`src/rtl/key_event_conditioner_if.sv`:
```
// Keypad bus between the raw key inputs and the conditioned event outputs.
// The conditioner takes the slave side; whoever drives the keys takes the master side.
interface key_event_conditioner_if #(
  parameter int N_KEYS = 12
);
  logic              tick_sample;
  logic [N_KEYS-1:0] key_raw;
  logic [N_KEYS-1:0] key_level;
  logic [N_KEYS-1:0] key_press;
  logic [N_KEYS-1:0] key_release;
  logic [N_KEYS-1:0] key_long;
  logic [N_KEYS-1:0] key_repeat;
  logic              press_valid;
  logic [3:0]        press_code;

  modport master (
    output tick_sample, key_raw,
    input  key_level, key_press, key_release, key_long, key_repeat,
    input  press_valid, press_code
  );

  modport slave (
    input  tick_sample, key_raw,
    output key_level, key_press, key_release, key_long, key_repeat,
    output press_valid, press_code
  );
endinterface

```
`src/rtl/key_event_conditioner.sv`:
```
// Per-key synchroniser, debouncer and hold timer for the keypad.
// Emits clean levels, edge pulses, long-press and auto-repeat pulses, plus a press code.
module key_event_conditioner #(
  parameter int N_KEYS       = 12,
  parameter int DB_TICKS     = 20,
  parameter int LONG_TICKS   = 1000,
  parameter int REPEAT_TICKS = 200
) (
  input logic clk,
  input logic rst,
  key_event_conditioner_if.slave bus
);
  localparam int HOLD_W = $clog2(LONG_TICKS + REPEAT_TICKS) + 1;
  localparam int REP_W  = $clog2(REPEAT_TICKS) + 1;
  localparam logic [7:0]        DB_LAST   = 8'(DB_TICKS - 1);
  localparam logic [HOLD_W-1:0] LONG_LAST = HOLD_W'(LONG_TICKS - 1);
  localparam logic [REP_W-1:0]  REP_LAST  = REP_W'(REPEAT_TICKS - 1);

  logic [N_KEYS-1:0] r_sync1;
  logic [N_KEYS-1:0] r_sync2;
  logic [N_KEYS-1:0] r_level;
  logic [N_KEYS-1:0] r_press;
  logic [N_KEYS-1:0] r_release;
  logic [N_KEYS-1:0] r_long;
  logic [N_KEYS-1:0] r_repeat;
  logic [N_KEYS-1:0] r_longDone;
  logic [7:0]        r_dbCnt   [N_KEYS];
  logic [HOLD_W-1:0] r_holdCnt [N_KEYS];
  logic [REP_W-1:0]  r_repCnt  [N_KEYS];
  logic [3:0]        w_pressCode;

  always_ff @(posedge clk) begin
    if (rst) begin
      r_sync1    <= '0;
      r_sync2    <= '0;
      r_level    <= '0;
      r_press    <= '0;
      r_release  <= '0;
      r_long     <= '0;
      r_repeat   <= '0;
      r_longDone <= '0;
      for (int i = 0; i < N_KEYS; i++) begin
        r_dbCnt[i]   <= '0;
        r_holdCnt[i] <= '0;
        r_repCnt[i]  <= '0;
      end
    end else begin
      r_sync1   <= bus.key_raw;
      r_sync2   <= r_sync1;
      r_press   <= '0;
      r_release <= '0;
      r_long    <= '0;
      r_repeat  <= '0;
      if (bus.tick_sample) begin
        for (int i = 0; i < N_KEYS; i++) begin
          if (r_sync2[i] != r_level[i] && r_dbCnt[i] == DB_LAST) begin
            r_level[i]    <= ~r_level[i];
            r_dbCnt[i]    <= '0;
            r_holdCnt[i]  <= '0;
            r_repCnt[i]   <= '0;
            r_longDone[i] <= 1'b0;
            if (r_level[i]) r_release[i] <= 1'b1;
            else            r_press[i]   <= 1'b1;
          end else begin
            r_dbCnt[i] <= (r_sync2[i] == r_level[i]) ? 8'd0 : r_dbCnt[i] + 8'd1;
            // Hold count stops at LONG_TICKS; the wrapping phase counter takes over from there.
            if (!r_level[i]) begin
              r_holdCnt[i]  <= '0;
              r_repCnt[i]   <= '0;
              r_longDone[i] <= 1'b0;
            end else if (!r_longDone[i]) begin
              r_holdCnt[i] <= r_holdCnt[i] + HOLD_W'(1);
              if (r_holdCnt[i] == LONG_LAST) begin
                r_long[i]     <= 1'b1;
                r_longDone[i] <= 1'b1;
                r_repCnt[i]   <= '0;
              end
            end else if (r_repCnt[i] == REP_LAST) begin
              r_repeat[i] <= 1'b1;
              r_repCnt[i] <= '0;
            end else begin
              r_repCnt[i] <= r_repCnt[i] + REP_W'(1);
            end
          end
        end
      end
    end
  end

  // Scan downward so the lowest pressed index is the one left standing.
  always_comb begin
    w_pressCode = 4'd0;
    for (int i = N_KEYS - 1; i >= 0; i--) begin
      if (r_press[i]) w_pressCode = 4'(i);
    end
  end

  assign bus.key_level   = r_level;
  assign bus.key_press   = r_press;
  assign bus.key_release = r_release;
  assign bus.key_long    = r_long;
  assign bus.key_repeat  = r_repeat;
  assign bus.press_valid = |r_press;
  assign bus.press_code  = w_pressCode;
endmodule

```
`src/flat_wrapper.sv`:
```
// flat-port wrapper written by rule: the top's interface ports become plain ports
module key_event_conditioner_flat 
#(
  parameter int N_KEYS       = 12,
  parameter int DB_TICKS     = 20,
  parameter int LONG_TICKS   = 1000,
  parameter int REPEAT_TICKS = 200
)
  (clk, rst, bus_tick_sample, bus_key_raw, bus_key_level, bus_key_press, bus_key_release, bus_key_long, bus_key_repeat, bus_press_valid, bus_press_code);
  key_event_conditioner_if #(.N_KEYS(N_KEYS)) bus_i ();
  input logic clk;
  input logic rst;
  input wire logic [$bits(bus_i.tick_sample)-1:0] bus_tick_sample;
  input wire logic [$bits(bus_i.key_raw)-1:0] bus_key_raw;
  output wire logic [$bits(bus_i.key_level)-1:0] bus_key_level;
  output wire logic [$bits(bus_i.key_press)-1:0] bus_key_press;
  output wire logic [$bits(bus_i.key_release)-1:0] bus_key_release;
  output wire logic [$bits(bus_i.key_long)-1:0] bus_key_long;
  output wire logic [$bits(bus_i.key_repeat)-1:0] bus_key_repeat;
  output wire logic [$bits(bus_i.press_valid)-1:0] bus_press_valid;
  output wire logic [$bits(bus_i.press_code)-1:0] bus_press_code;
  assign bus_i.tick_sample = bus_tick_sample;
  assign bus_i.key_raw = bus_key_raw;
  assign bus_key_level = bus_i.key_level;
  assign bus_key_press = bus_i.key_press;
  assign bus_key_release = bus_i.key_release;
  assign bus_key_long = bus_i.key_long;
  assign bus_key_repeat = bus_i.key_repeat;
  assign bus_press_valid = bus_i.press_valid;
  assign bus_press_code = bus_i.press_code;
  key_event_conditioner #(.N_KEYS(N_KEYS), .DB_TICKS(DB_TICKS), .LONG_TICKS(LONG_TICKS), .REPEAT_TICKS(REPEAT_TICKS)) u_core (.clk(clk), .rst(rst), .bus(bus_i));
endmodule
```
`config.mk`:
```
export PLATFORM = asap7
export DESIGN_NAME = key_event_conditioner_flat
export DESIGN_NICKNAME = d
export VERILOG_FILES = /design/src/rtl/key_event_conditioner_if.sv /design/src/rtl/key_event_conditioner.sv /design/src/flat_wrapper.sv
export SDC_FILE = /design/constraint.sdc
export NUM_CORES = 1
export LEC_CHECK = 0
export BUFFER_PORTS_ARGS = -buffer_cell BUFx2_ASAP7_75t_R
export CAP_MARGIN = 0
export CORE_UTILIZATION = 65
export CORNER = WC
export CTS_CLUSTER_SIZE = 20
export DETAILED_ROUTE_END_ITERATION = 8
export PLACE_DENSITY_LB_ADDON = 0.05
export SYNTH_ARGS = -nofsm -noshare
export SYNTH_HDL_FRONTEND = slang
export SYNTH_SLANG_ARGS = --single-unit
```
`constraint.sdc`:
```
# times in ps, capacitances in fF
create_clock -name clk -period 755 [get_ports clk]
set_input_delay 75.5 -clock clk [delete_from_list [all_inputs] [get_ports clk]]
set_output_delay 75.5 -clock clk [all_outputs]
set_load 2 [all_outputs]
```
`asap7_excerpts/config.mk`:
```
# From asap7/config.mk (excerpt)
# A value set with ?= is a default, which the design's own settings replace.
export DONT_USE_CELLS          = *x1p*_ASAP7* *xp*_ASAP7*
export DONT_USE_CELLS          += SDF* ICG*
export MIN_ROUTING_LAYER       ?= M2
export MIN_CLK_ROUTING_LAYER   ?= M4
export MAX_ROUTING_LAYER       ?= M7
```
`asap7_excerpts/tech.lef`:
```
# From asap7/lef/asap7_tech_1x_201209.lef (excerpt)
LAYER M2
  TYPE ROUTING ;
  DIRECTION HORIZONTAL ;
  WIDTH 0.018 ;
  PITCH 0.045 0.036 ;
END M2
LAYER M3
  TYPE ROUTING ;
  DIRECTION VERTICAL ;
  PITCH 0.036 ;
  WIDTH 0.018 ;
END M3
LAYER M4
  TYPE ROUTING ;
  DIRECTION HORIZONTAL ;
  PITCH 0.048 ;
  WIDTH 0.024 ;
END M4
LAYER M5
  TYPE ROUTING ;
  DIRECTION VERTICAL ;
  PITCH 0.048 ;
  WIDTH 0.024 ;
END M5
LAYER M6
  TYPE ROUTING ;
  DIRECTION HORIZONTAL ;
  PITCH 0.064 ;
  WIDTH 0.032 ;
END M6
LAYER M7
  TYPE ROUTING ;
  DIRECTION VERTICAL ;
  PITCH 0.064 ;
  WIDTH 0.032 ;
  TYPE ROUTING ;
  DIRECTION VERTICAL ;
END M7
# From asap7/lef/asap7sc7p5t_28_R_1x_220121a.lef (excerpt)
SITE asap7sc7p5t
  CLASS CORE ;
  SIZE 0.054 BY 0.270 ;
END asap7sc7p5t
```
`asap7_excerpts/setRC.tcl`:
```
# From asap7/setRC.tcl (excerpt)
# Resistance in kohm and capacitance in fF, per um of wire. Final timing uses extracted values instead.
set_layer_rc -layer M2 -resistance 4.62311E-02 -capacitance 1.84542E-01
set_layer_rc -layer M3 -resistance 3.63251E-02 -capacitance 1.53955E-01
set_layer_rc -layer M4 -resistance 2.03083E-02 -capacitance 1.89434E-01
set_layer_rc -layer M5 -resistance 1.93005E-02 -capacitance 1.71593E-01
set_layer_rc -layer M6 -resistance 1.18619E-02 -capacitance 1.76146E-01
set_layer_rc -layer M7 -resistance 1.25311E-02 -capacitance 1.47030E-01
set_wire_rc -signal -resistance 3.23151E-02 -capacitance 1.73323E-01
set_wire_rc -clock -resistance 5.13971E-02 -capacitance 1.44549E-01
```
`asap7_excerpts/cells.lib`:
```
/* Parts of the Liberty data used for synthesis and timing (excerpt, values as in the source). It
   holds, for a selection of cell families, the type with the most total area after synthesis of the
   first run. Some cells of the worst setup path after synthesis of the first run are included. Some
   of that path's arcs have their delay table, with only the index points near the path's slews and
   loads. Of an arc's conditions, only those that set its delay on the path are kept. All files have
   the units and conditions of the first. Everything else is left out. */
/* asap7/lib/NLDM/asap7sc7p5t_AO_RVT_SS_nldm_211120.lib.gz */
library (asap7sc7p5t_AO_RVT_SS_nldm_211120) {
  delay_model : table_lookup;
  capacitive_load_unit (1,ff);
  leakage_power_unit : "1pW";
  time_unit : "1ps";
  voltage_unit : "1V";
  nom_temperature : 100;
  nom_voltage : 0.63;
  operating_conditions (PVT_0P63V_100C) {
    process : 1;
    temperature : 100;
    voltage : 0.63;
  }
  cell (AO21x1_ASAP7_75t_R) {
    area : 0.08748;
    leakage_power () {
      value : 1595.57;
    }
    pin (Y) {
      direction : output;
      function : "(A1 * A2) + (B)";
      max_capacitance : 46.08;
    }
    pin (A1) {
      direction : input;
      capacitance : 0.514506;
      rise_capacitance : 0.514506;
      fall_capacitance : 0.50706;
    }
    pin (A2) {
      direction : input;
      capacitance : 0.528252;
      rise_capacitance : 0.528014;
      fall_capacitance : 0.528252;
    }
    pin (B) {
      direction : input;
      capacitance : 0.529141;
      rise_capacitance : 0.525341;
      fall_capacitance : 0.529141;
    }
  }
}
/* asap7/lib/NLDM/asap7sc7p5t_OA_RVT_SS_nldm_211120.lib.gz */
library (asap7sc7p5t_OA_RVT_SS_nldm_211120) {
  cell (OAI21x1_ASAP7_75t_R) {
    area : 0.11664;
    leakage_power () {
      value : 1909.21;
    }
    pin (Y) {
      direction : output;
      function : "(!A1 * !A2) + (!B)";
      max_capacitance : 46.08;
    }
    pin (A1) {
      direction : input;
      capacitance : 1.02824;
      rise_capacitance : 1.02824;
      fall_capacitance : 1.01848;
    }
    pin (A2) {
      direction : input;
      capacitance : 0.874367;
      rise_capacitance : 0.874367;
      fall_capacitance : 0.872499;
    }
    pin (B) {
      direction : input;
      capacitance : 1.16756;
      rise_capacitance : 1.16664;
      fall_capacitance : 1.16756;
    }
  }
}
/* asap7/lib/NLDM/asap7sc7p5t_SEQ_RVT_SS_nldm_220123.lib */
library (asap7sc7p5t_SEQ_RVT_SS_nldm_220123) {
  lu_table_template (delay_template_7x7) {
    variable_1 : input_net_transition;
    variable_2 : total_output_net_capacitance;
  }
  cell (DFFHQNx1_ASAP7_75t_R) {
    area : 0.2916;
    leakage_power () {
      value : 3148.24;
    }
    pin (QN) {
      direction : output;
      function : "IQN";
      max_capacitance : 46.08;
      timing () {
        related_pin : "CLK";
        timing_sense : non_unate;
        timing_type : rising_edge;
        cell_fall (delay_template_7x7) {
          index_1 ("5, 10");
          index_2 ("2.88, 5.76, 11.52");
          values ( \
            "90.3294, 109.369, 140.568", \
            "92.1511, 111.196, 142.39" \
          );
        }
      }
    }
    pin (CLK) {
      direction : input;
      capacitance : 0.446638;
      rise_capacitance : 0.446567;
      fall_capacitance : 0.446638;
    }
    pin (D) {
      direction : input;
      capacitance : 0.524726;
      rise_capacitance : 0.524726;
      fall_capacitance : 0.518657;
    }
    ff (IQN,IQNN) {
      clocked_on : "CLK";
      next_state : "!D";
    }
  }
}
/* asap7/lib/NLDM/asap7sc7p5t_SIMPLE_RVT_SS_nldm_211120.lib.gz */
library (asap7sc7p5t_SIMPLE_RVT_SS_nldm_211120) {
  lu_table_template (delay_template_7x7_x1) {
    variable_1 : input_net_transition;
    variable_2 : total_output_net_capacitance;
  }
  cell (AND2x2_ASAP7_75t_R) {
    area : 0.08748;
    pin (Y) {
      direction : output;
      function : "(A * B)";
      max_capacitance : 92.16;
      timing () {
        related_pin : "B";
        timing_sense : positive_unate;
        timing_type : combinational;
        cell_rise (delay_template_7x7_x1) {
          index_1 ("5, 10, 20, 40");
          index_2 ("1.44, 2.88");
          values ( \
            "27.9971, 33.6814", \
            "29.6422, 35.3243", \
            "32.8624, 38.5289", \
            "39.1545, 44.7979" \
          );
        }
      }
    }
    pin (A) {
      direction : input;
      capacitance : 0.447496;
      rise_capacitance : 0.447496;
      fall_capacitance : 0.437154;
    }
    pin (B) {
      direction : input;
      capacitance : 0.490388;
      rise_capacitance : 0.489888;
      fall_capacitance : 0.490388;
    }
  }
  cell (AND3x1_ASAP7_75t_R) {
    area : 0.08748;
    leakage_power () {
      value : 1507.8;
    }
    pin (Y) {
      direction : output;
      function : "(A * B * C)";
      max_capacitance : 46.08;
    }
    pin (A) {
      direction : input;
      capacitance : 0.548668;
      rise_capacitance : 0.547046;
      fall_capacitance : 0.548668;
    }
    pin (B) {
      direction : input;
      capacitance : 0.511133;
      rise_capacitance : 0.511133;
      fall_capacitance : 0.501984;
    }
    pin (C) {
      direction : input;
      capacitance : 0.510343;
      rise_capacitance : 0.510343;
      fall_capacitance : 0.499426;
    }
  }
  cell (OR3x1_ASAP7_75t_R) {
    area : 0.08748;
    leakage_power () {
      value : 1201.74;
    }
    pin (Y) {
      direction : output;
      function : "(A) + (B) + (C)";
      max_capacitance : 46.08;
      timing () {
        related_pin : "C";
        timing_sense : positive_unate;
        timing_type : combinational;
        cell_fall (delay_template_7x7_x1) {
          index_1 ("20, 40, 80");
          index_2 ("1.44, 2.88");
          values ( \
            "51.8108, 60.8392", \
            "55.4759, 64.4735", \
            "61.5917, 70.8082" \
          );
        }
      }
    }
    pin (A) {
      direction : input;
      capacitance : 0.549179;
      rise_capacitance : 0.549179;
      fall_capacitance : 0.548439;
    }
    pin (B) {
      direction : input;
      capacitance : 0.510903;
      rise_capacitance : 0.504309;
      fall_capacitance : 0.510903;
    }
    pin (C) {
      direction : input;
      capacitance : 0.511424;
      rise_capacitance : 0.50249;
      fall_capacitance : 0.511424;
    }
  }
  cell (OR4x2_ASAP7_75t_R) {
    area : 0.11664;
    pin (Y) {
      direction : output;
      function : "(A) + (B) + (C) + (D)";
      max_capacitance : 92.16;
      timing () {
        related_pin : "A";
        timing_sense : positive_unate;
        timing_type : combinational;
        cell_fall (delay_template_7x7_x1) {
          index_1 ("40, 80, 160");
          index_2 ("1.44, 2.88, 5.76");
          values ( \
            "70.7894, 78.1117, 89.5411", \
            "81.7239, 89.0132, 100.281", \
            "99.0807, 106.64, 118.294" \
          );
        }
      }
    }
    pin (A) {
      direction : input;
      capacitance : 0.552405;
      rise_capacitance : 0.552405;
      fall_capacitance : 0.549539;
    }
    pin (B) {
      direction : input;
      capacitance : 0.507768;
      rise_capacitance : 0.502004;
      fall_capacitance : 0.507768;
    }
    pin (C) {
      direction : input;
      capacitance : 0.505396;
      rise_capacitance : 0.498599;
      fall_capacitance : 0.505396;
    }
    pin (D) {
      direction : input;
      capacitance : 0.523285;
      rise_capacitance : 0.51394;
      fall_capacitance : 0.523285;
    }
  }
  cell (OR5x2_ASAP7_75t_R) {
    area : 0.13122;
    pin (Y) {
      direction : output;
      function : "(A) + (B) + (C) + (D) + (E)";
      max_capacitance : 92.16;
      timing () {
        related_pin : "E";
        timing_sense : positive_unate;
        timing_type : combinational;
        cell_fall (delay_template_7x7_x1) {
          index_1 ("10, 20");
          index_2 ("2.88, 5.76, 11.52");
          values ( \
            "95.9939, 108.587, 128.456", \
            "97.9336, 110.562, 130.399" \
          );
        }
      }
    }
    pin (A) {
      direction : input;
      capacitance : 0.482378;
      rise_capacitance : 0.482378;
      fall_capacitance : 0.475361;
    }
    pin (B) {
      direction : input;
      capacitance : 0.432073;
      rise_capacitance : 0.428502;
      fall_capacitance : 0.432073;
    }
    pin (C) {
      direction : input;
      capacitance : 0.430421;
      rise_capacitance : 0.424835;
      fall_capacitance : 0.430421;
    }
    pin (D) {
      direction : input;
      capacitance : 0.432765;
      rise_capacitance : 0.425255;
      fall_capacitance : 0.432765;
    }
    pin (E) {
      direction : input;
      capacitance : 0.470521;
      rise_capacitance : 0.460639;
      fall_capacitance : 0.470521;
    }
  }
  cell (XOR2x2_ASAP7_75t_R) {
    area : 0.16038;
    pin (Y) {
      direction : output;
      function : "(A * !B) + (!A * B)";
      max_capacitance : 92.16;
      timing () {
        related_pin : "B";
        timing_sense : negative_unate;
        timing_type : combinational;
        when : "A";
        cell_rise (delay_template_7x7_x1) {
          index_1 ("10, 20");
          index_2 ("1.44, 2.88");
          values ( \
            "49.7618, 55.7399", \
            "53.2917, 59.2748" \
          );
        }
      }
    }
    pin (A) {
      direction : input;
      capacitance : 0.847255;
      rise_capacitance : 0.783507;
      fall_capacitance : 0.847255;
    }
    pin (B) {
      direction : input;
      capacitance : 0.901156;
      rise_capacitance : 0.901156;
      fall_capacitance : 0.893152;
    }
  }
}
```
======== Yosys cells after proc, flatten, opt, wreduce, memory -nomap -nowiden ========
Memory sizes are Yosys's and may differ from the RTL's.
Index checks and enable logic that the tools add are counted.
storage, ports and cells
  bits of input ports ..................... 15
  memories ................................ 3
  register bits ........................... 96
  output and inout bits ................... 65
  word-level logic and storage cells ...... 997
  RAM bits ................................ 348
memories
  memory            depth  bits a word  read ports  clocked after memory_dff  write ports  RTL line                     text
  u_core.r_holdCnt  12     12           12          0                         12           key_event_conditioner.sv:28  logic [HOLD_W-1:0] r_holdCnt [N_KEYS];
  u_core.r_repCnt   12     9            12          0                         12           key_event_conditioner.sv:29  logic [REP_W-1:0] r_repCnt [N_KEYS];
  u_core.r_dbCnt    12     8            12          0                         12           key_event_conditioner.sv:27  logic [7:0] r_dbCnt [N_KEYS];
cells by class
  equal/unequal tests ..................... 60
  reductions and logical operators ........ 38
  muxes and demuxes ....................... 674
  $add $sub $neg .......................... 36
  bitwise operators ....................... 145
operators by type and width
  operator                 number
  $mux W9                  60
  $mux W1                  530
  $mux W12                 36
  $mux W8                  36
  $add A12 B1 Y12 const B  12
  $eq A12 B10 Y1 const B   12
  $or A1 B1 Y1             120
  $add A9 B1 Y9 const B    12
  $eq A9 B8 Y1 const B     12
  $add A8 B1 Y8 const B    12
  $eq A8 B5 Y1 const B     12
  $mux W4                  12
  $reduce_or A3 Y1         12
  $not A1 Y1               25
  $reduce_and A2 Y1        12
  $eq A1 B1 Y1             12
  $logic_and A1 B1 Y1      12
  $ne A1 B1 Y1             12
  $reduce_or A12 Y1        1
  $reduce_or A2 Y1         1

======== Longest topological paths before layout ========
Gate-level depths: netlist of the first run.
  depth after elaboration ................. 12
  depth in mapped cells ................... 11
  mapped depth without buffers ............ 7

======== Worst setup path before layout of the first run ========
OpenSTA, ideal clock, no wires.
  kind .................................... register -> register
  from .................................... memory u_core.r_holdCnt[0][36] (netlist name)
  to ...................................... memory u_core.r_holdCnt[0][46] (netlist name)
  cell stages (with the launch flop) ...... 8
  buffers on the path ..................... 0
  data required time ...................... 726.8 ps
  data arrival time ....................... 505.2 ps
  setup slack ............................. 221.6 ps
  period minus slack after synthesis ...... 533.4 ps
  setup time .............................. 28.2 ps
  path through ............................ DFFHQNx1 > OR4x2 > OR3x1 > OR2x2 > OR5x2 > OR2x6 > XOR2x2 > AND2x2
RTL lines
  what             RTL line
  start, declared  key_event_conditioner.sv:28

======== The excerpt's cells in the synthesized netlist of the first run ========
instances and area
  library cell                   number  area (um^2)
  DFFHQNx1                       444     129.470
  OAI21x1                        152     17.729
  AO21x1                         201     17.583
  AND3x1                         179     15.659
  OR3x1                          142     12.422
  AND2x2                         136     11.897
  XOR2x2                         50      8.019
  OR4x2                          3       0.350
  OR5x2                          1       0.131
  types not in the excerpt (28)  1,124   97.744
  all cells                      2,432   311.006

======== Worst setup path after synthesis of the first run, arc by arc ========
OpenSTA, ideal clock, no wires.
launch
  kind .................................... register -> register
  launch clock arrival .................... 0.0 ps
arc by arc
  library cell  pins       edge in and out  input transition (ps)  fanout  load capacitance (fF)  cell delay (ps)
  DFFHQNx1      CLK -> QN  rise -> fall     0.0                    6       3.72                   94.0
  OR4x2         A -> Y     fall -> fall     62.7                   5       2.98                   84.7
  OR3x1         C -> Y     fall -> fall     36.8                   3       1.89                   57.7
  OR2x2         B -> Y     fall -> fall     31.4                   3       1.51                   42.6
  OR5x2         E -> Y     fall -> fall     18.7                   5       3.82                   101.8
  OR2x6         B -> Y     fall -> fall     46.4                   3       2.33                   48.6
  XOR2x2        B -> Y     fall -> rise     17.5                   1       0.49                   48.4
  AND2x2        B -> Y     rise -> rise     14.1                   1       0.52                   27.3
at the end point
  data arrival time ....................... 505.2 ps
  data required time ...................... 726.8 ps
  setup slack ............................. 221.6 ps

==> results of run 1 <==
## cells by family after synthesis
| family | synth area share, % |
|---|---|
| flops | 41.6 |
| xor+xnor | 3.92 |
| simple gates | 28.5 |
| compound gates | 19.5 |
| buf+inv | 6.47 |
## worst paths after layout
kind | to | slack, ps | cells past startpoint | startpoint
setup reg to reg | u_core.r_repCnt[11][5]$_SDFFCE_PP0P_ | 182 | 7 | u_core.r_dbCnt[0][88]$_SDFFCE_PP0P_
hold reg to reg | u_core.r_sync2[1]$_SDFF_PP0_ | 58 | 1 | u_core.r_sync1[1]$_SDFF_PP0_
hold / removal | u_core.r_dbCnt[0][24]$_SDFFCE_PP0P_ | 5 | 4 | bus_tick_sample
setup / recovery | u_core.r_repCnt[11][5]$_SDFFCE_PP0P_ | 182 | 7 | u_core.r_dbCnt[0][88]$_SDFFCE_PP0P_
## layout by cell type, fill, tap and decap left out, types with 25 or more instances in the layout
cell type | Yosys | layout
DFFHQNx1 | 444 | 444
INVx1 | 282 | 280
AO21x1 | 201 | 201
AND3x1 | 179 | 179
OAI21x1 | 152 | 152
OR3x1 | 142 | 142
AND2x2 | 136 | 136
BUFx2 | 102 | 121
NAND2x1 | 115 | 115
NOR2x1 | 111 | 111
OR2x2 | 103 | 103
OA21x2 | 95 | 95
OR4x1 | 66 | 66
XOR2x2 | 50 | 50
AND4x1 | 39 | 39
OA211x2 | 35 | 35
OR5x1 | 30 | 30
XNOR2x2 | 26 | 26
AOI21x1 | 25 | 25
## stage by stage
step | utilization (%) | power (W) | hold WS [ps] | cells
global route | 69.1 | 0.00103 | 1.35 | 2640
detailed placement | 66.8 | 0.000655 | 72.3 | 2580
global placement | 66.8 | 0.000653 | 72.0 | 2580
finish | 69.1 | 0.00101 | 5.11 | 2640
floorplan | - | 0.000647 | 71.7 | 2432
CTS | 69.1 | 0.00101 | 1.02 | 2640
## metal layers
metal / GRT usage (%) / wire length, um / share of wire, %
M3: 23.4 / 2660 / 51
M5: 1.79 / 106 / 2.0
M4: 1.54 / 344 / 6.6
M2: 26.0 / 2120 / 40
M7: 0 / 0 / 0
M6: 0 / 0 / 0
## where the power goes
group / total [W] / internal, W / switching, W
Sequential: 0.000582 / 0.000566 / 0.0000150
Clock: 0.000369 / 0.000190 / 0.000178
Combinational: 0.0000565 / 0.0000270 / 0.0000265
Total: 0.00101 / 0.000783 / 0.000219
## worst max-delay path, stage by stage, from the launching register on
cell      delay, ps
DFFHQNx1        112
NOR2x1           48
AND3x1           43
NAND3x1          67
AND4x1          105
NOR3x1           82
OR3x1            61
AOI211x1         24
## cell type report
type	instances	area, sq um
Inverter	282	12.4
Clock buffer	33	8.75
Clock inverter	1	0.321
Timing Repair Buffer	120	8.79
Multi-Input combinational cell	1600	161
Sequential cell	444	129
Fill cell	2374	145
Tap cell	160	4.67
## repair_timing
item                       4_1_cts  5_1_grt
hold buffers                    26        0
hold endpoints to repair        13        0
setup endpoints to repair        0        0
==> reports/metrics.cfg, run 1 <==
[clock_tree]
cts_buffers=26
root_buffer=BUFx8
clock_sinks=444
cts_tree=built
clk_pin_slew_worst_paths_ps=24
htreeDepth=1
post_cts.repair.setup_buffers=0
clk_latency_ps=140
max-clock-path-buffers=3
cts_resized=0

[final_layout]
largestRegisters=u_core.r_holdCnt x144, u_core.r_repCnt x108, u_core.r_dbCnt x96
antenna-diode-count=0
postLayoutCellArea_sq_um=326
synthToLayoutAreaGrowth_pct=4.75
drive_gt1_share_pct=25.0
largest_register_ffs=144
top_register=u_core.r_holdCnt
nets=2489

[floorplan]
core_area_sq_um=471
rows=80
die_w_um=23.9
die-area_sq_um=570
die_h_um=23.9
start_util_pct=66.0
ios=80

[global_routing]
grt_start_max_net_pins=25
first_global_vias=19000
track_usage_pct=10.9
grt-ovfl-total=0
grt_first_pass_wirelength_um=8580

[synth]
avgSynthCellArea_sq_um=0.128
syn_nets=2447
synth.area.top_cells=DFFHQNx1 (42%), OAI21x1 (5.7%), AO21x1 (5.7%)
ys_ff_latch=444
syn-instance-count=2432
yosysMostFrequentCell=DFFHQNx1
netlist.area_leader.share_pct=41.6
post-synth-top-area-cell=DFFHQNx1
async_flop_share_pct=0
ys_warn_count=3
synth_seq_area_share_pct=41.6
ys_types=37
synth_flop_cell=DFFHQNx1
ys_top_cells_by_count=DFFHQNx1 (444), INVx1 (282), AO21x1 (201)
syn_area_sq_um=311

[detailed_routing]
via_count=20500
drt_first_pass_iters=4
ant_nets=0
drc=0
via_per_inst=7.75
totalWireLength_um=5230
drtIter0Drc=487
wl_per_cell_um=1.98

[setup_path]
required_ps=867
path_class=flip-flop to flip-flop
cp-start-kind=flip-flop
cp.arrival_ps=684
endpoint_kind=flip-flop
critPathMaxFanout=10

[hold_path]
hold_path.class=input pin to flip-flop

[placed_design]
port_buffers=79
place_ws_ps=140
placed_cell_area_sq_um=315
dpl.hpwl_um=3810
gp_congestion=0.565

[power_and_ir_drop]
pwr_density_cell_nw_per_um2=3090
p_leak_nw=4290
peakVddDrop_mv=2.69

[sta]
timing.final.crit_period_ps=573
tns_ps=0
rsz0062_at_grt=false
tightest_slew_ps=200
slew_viol_final=0
max_freq_mhz=1750
setup_violations=0
fin_ws_ps=182
final_hold_viol_count=0
maxSlewHeadroom_pct=37.4
fin_crit_sh_pct=75.9
skew_ps=15.4

[run_status]
status=complete, no violations

[job]
maxCapViolCount=0

Note: power is estimated with default switching activity, not from simulation.
==> run 2: changes to the inputs <==
Settings changed: CORE_UTILIZATION 65 to 56.
Clock period 755 ps to 483 ps, I/O delays scaled along.
==> run 2 against run 1 <==
The flow now finishes with violations (negative setup slack). Final area up 7.3%. Cell count up 11%. Setup slack got worse by 220 ps. Sequential cell count stayed put. Worst hold slack got worse by 1.2 ps. Sequential power up 55%. Critical path depth up 1. Total power rose by 62%. Utilization is 5.0 points lower. Sequential share of layout area shrank 2.7 points. Clock power grew 69%. Largest power group unchanged.
==> reports/metrics.cfg, run 2 (synthesis gave the netlist of run 1 again) <==
[detailed_routing]
ant_nets=0
via_per_inst=7.31
via_count=21400
drc=0
totalWireLength_um=5600
drt_first_pass_iters=4
wl_per_cell_um=1.91
drtIter0Drc=382

[final_layout]
layout_commonest_cell=DFFHQNx1
final_cell_mix=DFFHQNx1 (444), BUFx2 (358), INVx1 (279), AO21x1 (192), AND3x1 (174)
synthToLayoutAreaGrowth_pct=12.4
utilization_pct=64.1
postLayoutCellArea_sq_um=350
drive_gt1_share_pct=33.4
antenna-diode-count=0
nets=2756
largestRegisters=u_core.r_holdCnt x144, u_core.r_repCnt x108, u_core.r_dbCnt x96
largest_register_ffs=144
top_register=u_core.r_holdCnt

[power_and_ir_drop]
combinationalPowerShare_pct=6.8
switching_share_pct=21.8
seqPwrFrac_pct=55.1
p_clk_share_pct=38.2
p_int_w=0.00127
peakVddDrop_mv=2.41
power_w=0.00163
p_leak_nw=4780
pwr_density_cell_nw_per_um2=4670
p_switching_w=0.000356

[setup_path]
critPathMaxFanout=2
path_class=flip-flop to output pin
crit_chain=INVx2 > AO21x1 > AO21x1 > AO21x1 > AO21x1 > AO21x1 > AND2x2 > BUFx6f
reg2reg_depth=7
cp.arrival_ps=472
crit_path_max_incr_delay_ps=89
required_ps=435
timing.rr.start=u_core.r_holdCnt[0][36]$_SDFFCE_PN0P_
critical_path.slowest_cell=DFFHQNx1
reg2reg_slack_ps=-7
cp-endpoint=bus_press_code[0]
endpoint_kind=output pin
reg2reg_to=u_core.r_holdCnt[0][46]$_SDFFCE_PN0P_
cp_common_cell=AO21x1
critPathLaunch=u_core.bus.key_press[11]$_SDFF_PP0_
cp-start-kind=flip-flop

[sta]
final_hold_viol_count=0
rsz0062_at_grt=true
tightest_slew_ps=147
fin_crit_sh_pct=108
tns_ps=-79.6
slew_viol_final=0
setup_violations=5
maxSlewHeadroom_pct=54.1
timing.final.crit_period_ps=520
fin_ws_ps=-36.8
skew_ps=14.8
max_freq_mhz=1920

[clock_tree]
clk_latency_ps=141
cts_tree=built
root_buffer=BUFx8
htreeDepth=1
clk_pin_slew_worst_paths_ps=23
clock_sinks=444
max-clock-path-buffers=3
cts_buffers=27

[floorplan]
rows=86
core_area_sq_um=545
die_h_um=25.6
die-area_sq_um=654
start_util_pct=57.0
ios=80
die_w_um=25.6

[run_status]
violations=negative setup slack
status=finished with violations

[hold_path]
hold_path.class=input pin to flip-flop
min_path_cells=4

[placed_design]
placed_cell_area_sq_um=334
dpl.hpwl_um=4190
gp_congestion=0.590
port_buffers=79

[global_routing]
grt_first_pass_wirelength_um=9100
track_usage_pct=10.2
grt-ovfl-total=0
grt_start_max_net_pins=26
first_global_vias=19900

[job]
maxCapViolCount=0

==> run 2: power by group through the flow <==
stage	Clock, W	Combinational [W]	Sequential (W)
floorplan	0	0.0000767	0.000934
global placement	0	0.000104	0.000928
detailed placement	0	0.000106	0.000928
CTS	0.000633	0.000110	0.000900
global route	0.000658	0.000116	0.000900
finish	0.000624	0.000110	0.000900
==> run 2: timing repair <==
item                                    CTS  global route
endpoints found under the setup margin    6            20
gates resized for setup                  11            10
setup buffers                             9             9
hold buffers                             38             0
endpoints found under the hold margin    20             0
pin swaps                                 6            14
==> run 2: worst min-delay path by stage <==
stage	start	end	slack, ps
after detailed placement	u_core.r_sync1[4]$_SDFF_PP0_	u_core.r_sync2[4]$_SDFF_PP0_	72
after global routing	rst	u_core.r_sync2[11]$_SDFF_PP0_	0.5
after global placement	u_core.r_sync1[2]$_SDFF_PP0_	u_core.r_sync2[2]$_SDFF_PP0_	72
after floorplan	bus_key_raw[0]	u_core.r_sync1[0]$_SDFF_PP0_	58
after CTS	rst	u_core.r_sync2[11]$_SDFF_PP0_	1
final	rst	u_core.r_sync2[11]$_SDFF_PP0_	4
==> run 2: worst max-delay path, delay by kind of cell, from the launching register on <==
kind,cells,cell delay (ps)
AOI/OAI and AO/OA,5,165
buffers and inverters,2,44
DFF,1,89
and+or+nand+nor,1,33
==> run 2: through the flow <==
step / cells / hold WS (ps) / worst slack, ps
2_1_floorplan: 2432 / 57.9 / -45.1
3_5_place_dp: 2828 / 72.0 / -6.89
3_3_place_gp: 2828 / 71.7 / 1.53
4_1_cts: 2917 / 1.34 / -42.0
6_report: 2926 / 3.90 / -36.8
5_1_grt: 2926 / 0.497 / -57.8
==> run 2: routing by layer <==
metal  up-vias  routed length (um)  global-route usage [%]  part of all wire, %
M1        8909                   -                       -                    -
M7           -                   0                       0                    0
M3         680                2770                    21.2                   50
M4         109                 331                    1.51                  5.9
M2       11700                2380                    25.0                   42
M6           0                   0                       0                    0
M5           0                 116                    1.65                  2.1
==> run 2: cell type report <==
type	instances	area [sq um]
fill	2915	196
sequential	444	129
tap	172	5.02
timing repair buffer	386	29.3
inverter	282	12.4
clock inverter	1	0.350
multi-input combinational	1600	163
clock buffer	41	9.99
==> run 3: changes to the inputs <==
Settings changed: CORE_UTILIZATION 56 to 62.
Clock period 483 ps to 500 ps, I/O delays scaled along.
==> run 3 against run 2 <==
Largest cell class unchanged. The run still ends with negative setup slack unresolved. Count of clock-buffer cells in the layout is 6 lower. Highest routed layer is now M7. Sequential cell count stayed put. Sequential power is 3.2% lower.
==> reports/metrics.cfg, run 3 (synthesis gave the netlist of run 1 again) <==
[final_layout]
postLayoutCellArea_sq_um=342
final_cell_mix=DFFHQNx1 (444), BUFx2 (317), INVx1 (278), AO21x1 (200), AND3x1 (177)
synthToLayoutAreaGrowth_pct=10.1
fillers=2624
seq_area_sq_um=129
nets=2700
multiInputGateArea_sq_um=162
largestRegisters=u_core.r_holdCnt x144, u_core.r_repCnt x108, u_core.r_dbCnt x96
drive_gt1_share_pct=31.2
top_register=u_core.r_holdCnt
layout_commonest_cell=DFFHQNx1
final_cells=2857
antenna-diode-count=0
largest_register_ffs=144

[placed_design]
placed_cell_area_sq_um=330
gp_congestion=0.592
port_buffers=79
dpl.cell_count=2774
dpl.hpwl_um=4030

[hold_path]
hold_path.class=input pin to flip-flop

[clock_tree]
cts_buffers=26
max-clock-path-buffers=3
clk_latency_ps=143
clk_pin_slew_worst_paths_ps=22
cts_tree=built
root_buffer=BUFx8
clock_sinks=444
htreeDepth=1

[detailed_routing]
wl_per_cell_um=1.90
drt_first_pass_iters=4
via_per_inst=7.44
totalWireLength_um=5430
via_count=21300
drtIter0Drc=452
drc=0
ant_nets=0

[sta]
tightest_slew_ps=143
timing.final.crit_period_ps=529
final_hold_viol_count=0
fin_crit_sh_pct=106
rsz0062_at_grt=true
setup_violations=2
skew_ps=17.4
max_freq_mhz=1890
fin_ws_ps=-28.9
slew_viol_final=0
maxSlewHeadroom_pct=55.4

[setup_path]
cp.arrival_ps=479
endpoint_kind=output pin
reg2reg_slack_ps=16
critPathMaxFanout=3
required_ps=450
path_class=flip-flop to output pin
cp-start-kind=flip-flop

[job]
maxCapViolCount=0

[power_and_ir_drop]
power_w=0.00154
pwr_density_cell_nw_per_um2=4490
p_leak_nw=4640
peakVddDrop_mv=2.70

[run_status]
violations=negative setup slack
status=finished with violations

[floorplan]
ios=80
die_h_um=24.4
die_w_um=24.4
rows=82
start_util_pct=62.8
core_area_sq_um=495
die-area_sq_um=595

[global_routing]
grt-ovfl-total=0
grt_first_pass_wirelength_um=9000
track_usage_pct=11.0
grt_start_max_net_pins=38
first_global_vias=20100

[run 3: changes by cell type in the layout (fill, tap and decap cells not counted), sizes merged]
cell and delta:
INV +1, CKINVDC -1, BUF -61
[run 3: worst paths after layout]
path / startpoint / to / cells after the start
max: u_core.bus.key_press[7]$_SDFF_PP0_ / bus_press_code[0] / 7
min: rst / u_core.r_sync2[11]$_SDFF_PP0_ / 4
max reg2reg: u_core.r_dbCnt[0][28]$_SDFFCE_PP0P_ / u_core.r_repCnt[3][2]$_SDFFCE_PN0P_ / 8
min reg2reg: u_core.r_sync1[3]$_SDFF_PP0_ / u_core.r_sync2[3]$_SDFF_PP0_ / 1
[run 3: cell type report]
class | instances | area share (%)
Clock buffer | 35 | 2.64
Inverter | 282 | 3.62
Sequential cell | 444 | 37.8
Timing Repair Buffer | 331 | 7.26
Tap cell | 164 | 1.40
Multi-Input combinational cell | 1600 | 47.3
Clock inverter | 1 | 0.0213
[run 3: critical path, stage by stage, from the launching register on]
cell and delay (ps):
DFFHQNx1 96, INVx1 37, AO21x1 42, AO21x1 34, AO21x1 35, AO21x1 36
AND2x2 34, BUFx6f 26
[run 3: layer usage]
metal	up-vias	share of wire, %	global-route usage (%)	wire (um)
M6	2	0	0	0
M5	2	2.8	2.11	150
M1	8793	-	-	-
M7	-	0.11	0	6
M2	11500	40	25.6	2150
M3	831	51	23.9	2760
M4	95	6.7	1.57	363
[run 3: stage by stage]
stage	util (%)	hold slack (ps)	setup TNS, ps	worst slack, ps
finish	69.2	13.1	-36.8	-28.9
global route	69.2	11.3	-79.9	-45.3
global placement	66.6	71.9	0	17.2
CTS	69.1	9.28	-43.5	-35.9
detailed placement	66.6	72.1	0	12.2
floorplan	-	59.6	-48.9	-28.2
[run 3: what timing repair did]
| item | 4_1_cts | 5_1_grt |
|---|---|---|
| pin swaps | 4 | 2 |
| gates resized for setup | 8 | 1 |
| endpoints found under the setup margin | 4 | 9 |
| setup buffers | 6 | 3 |
| hold endpoints to repair | 15 | 0 |
| hold buffers | 38 | 0 |
[run 3: power by group]
part	switching [W]	internal [W]
Clock	0.000269	0.000295
Sequential	0.0000158	0.000854
Combinational	0.0000499	0.0000494
Total	0.000335	0.00120
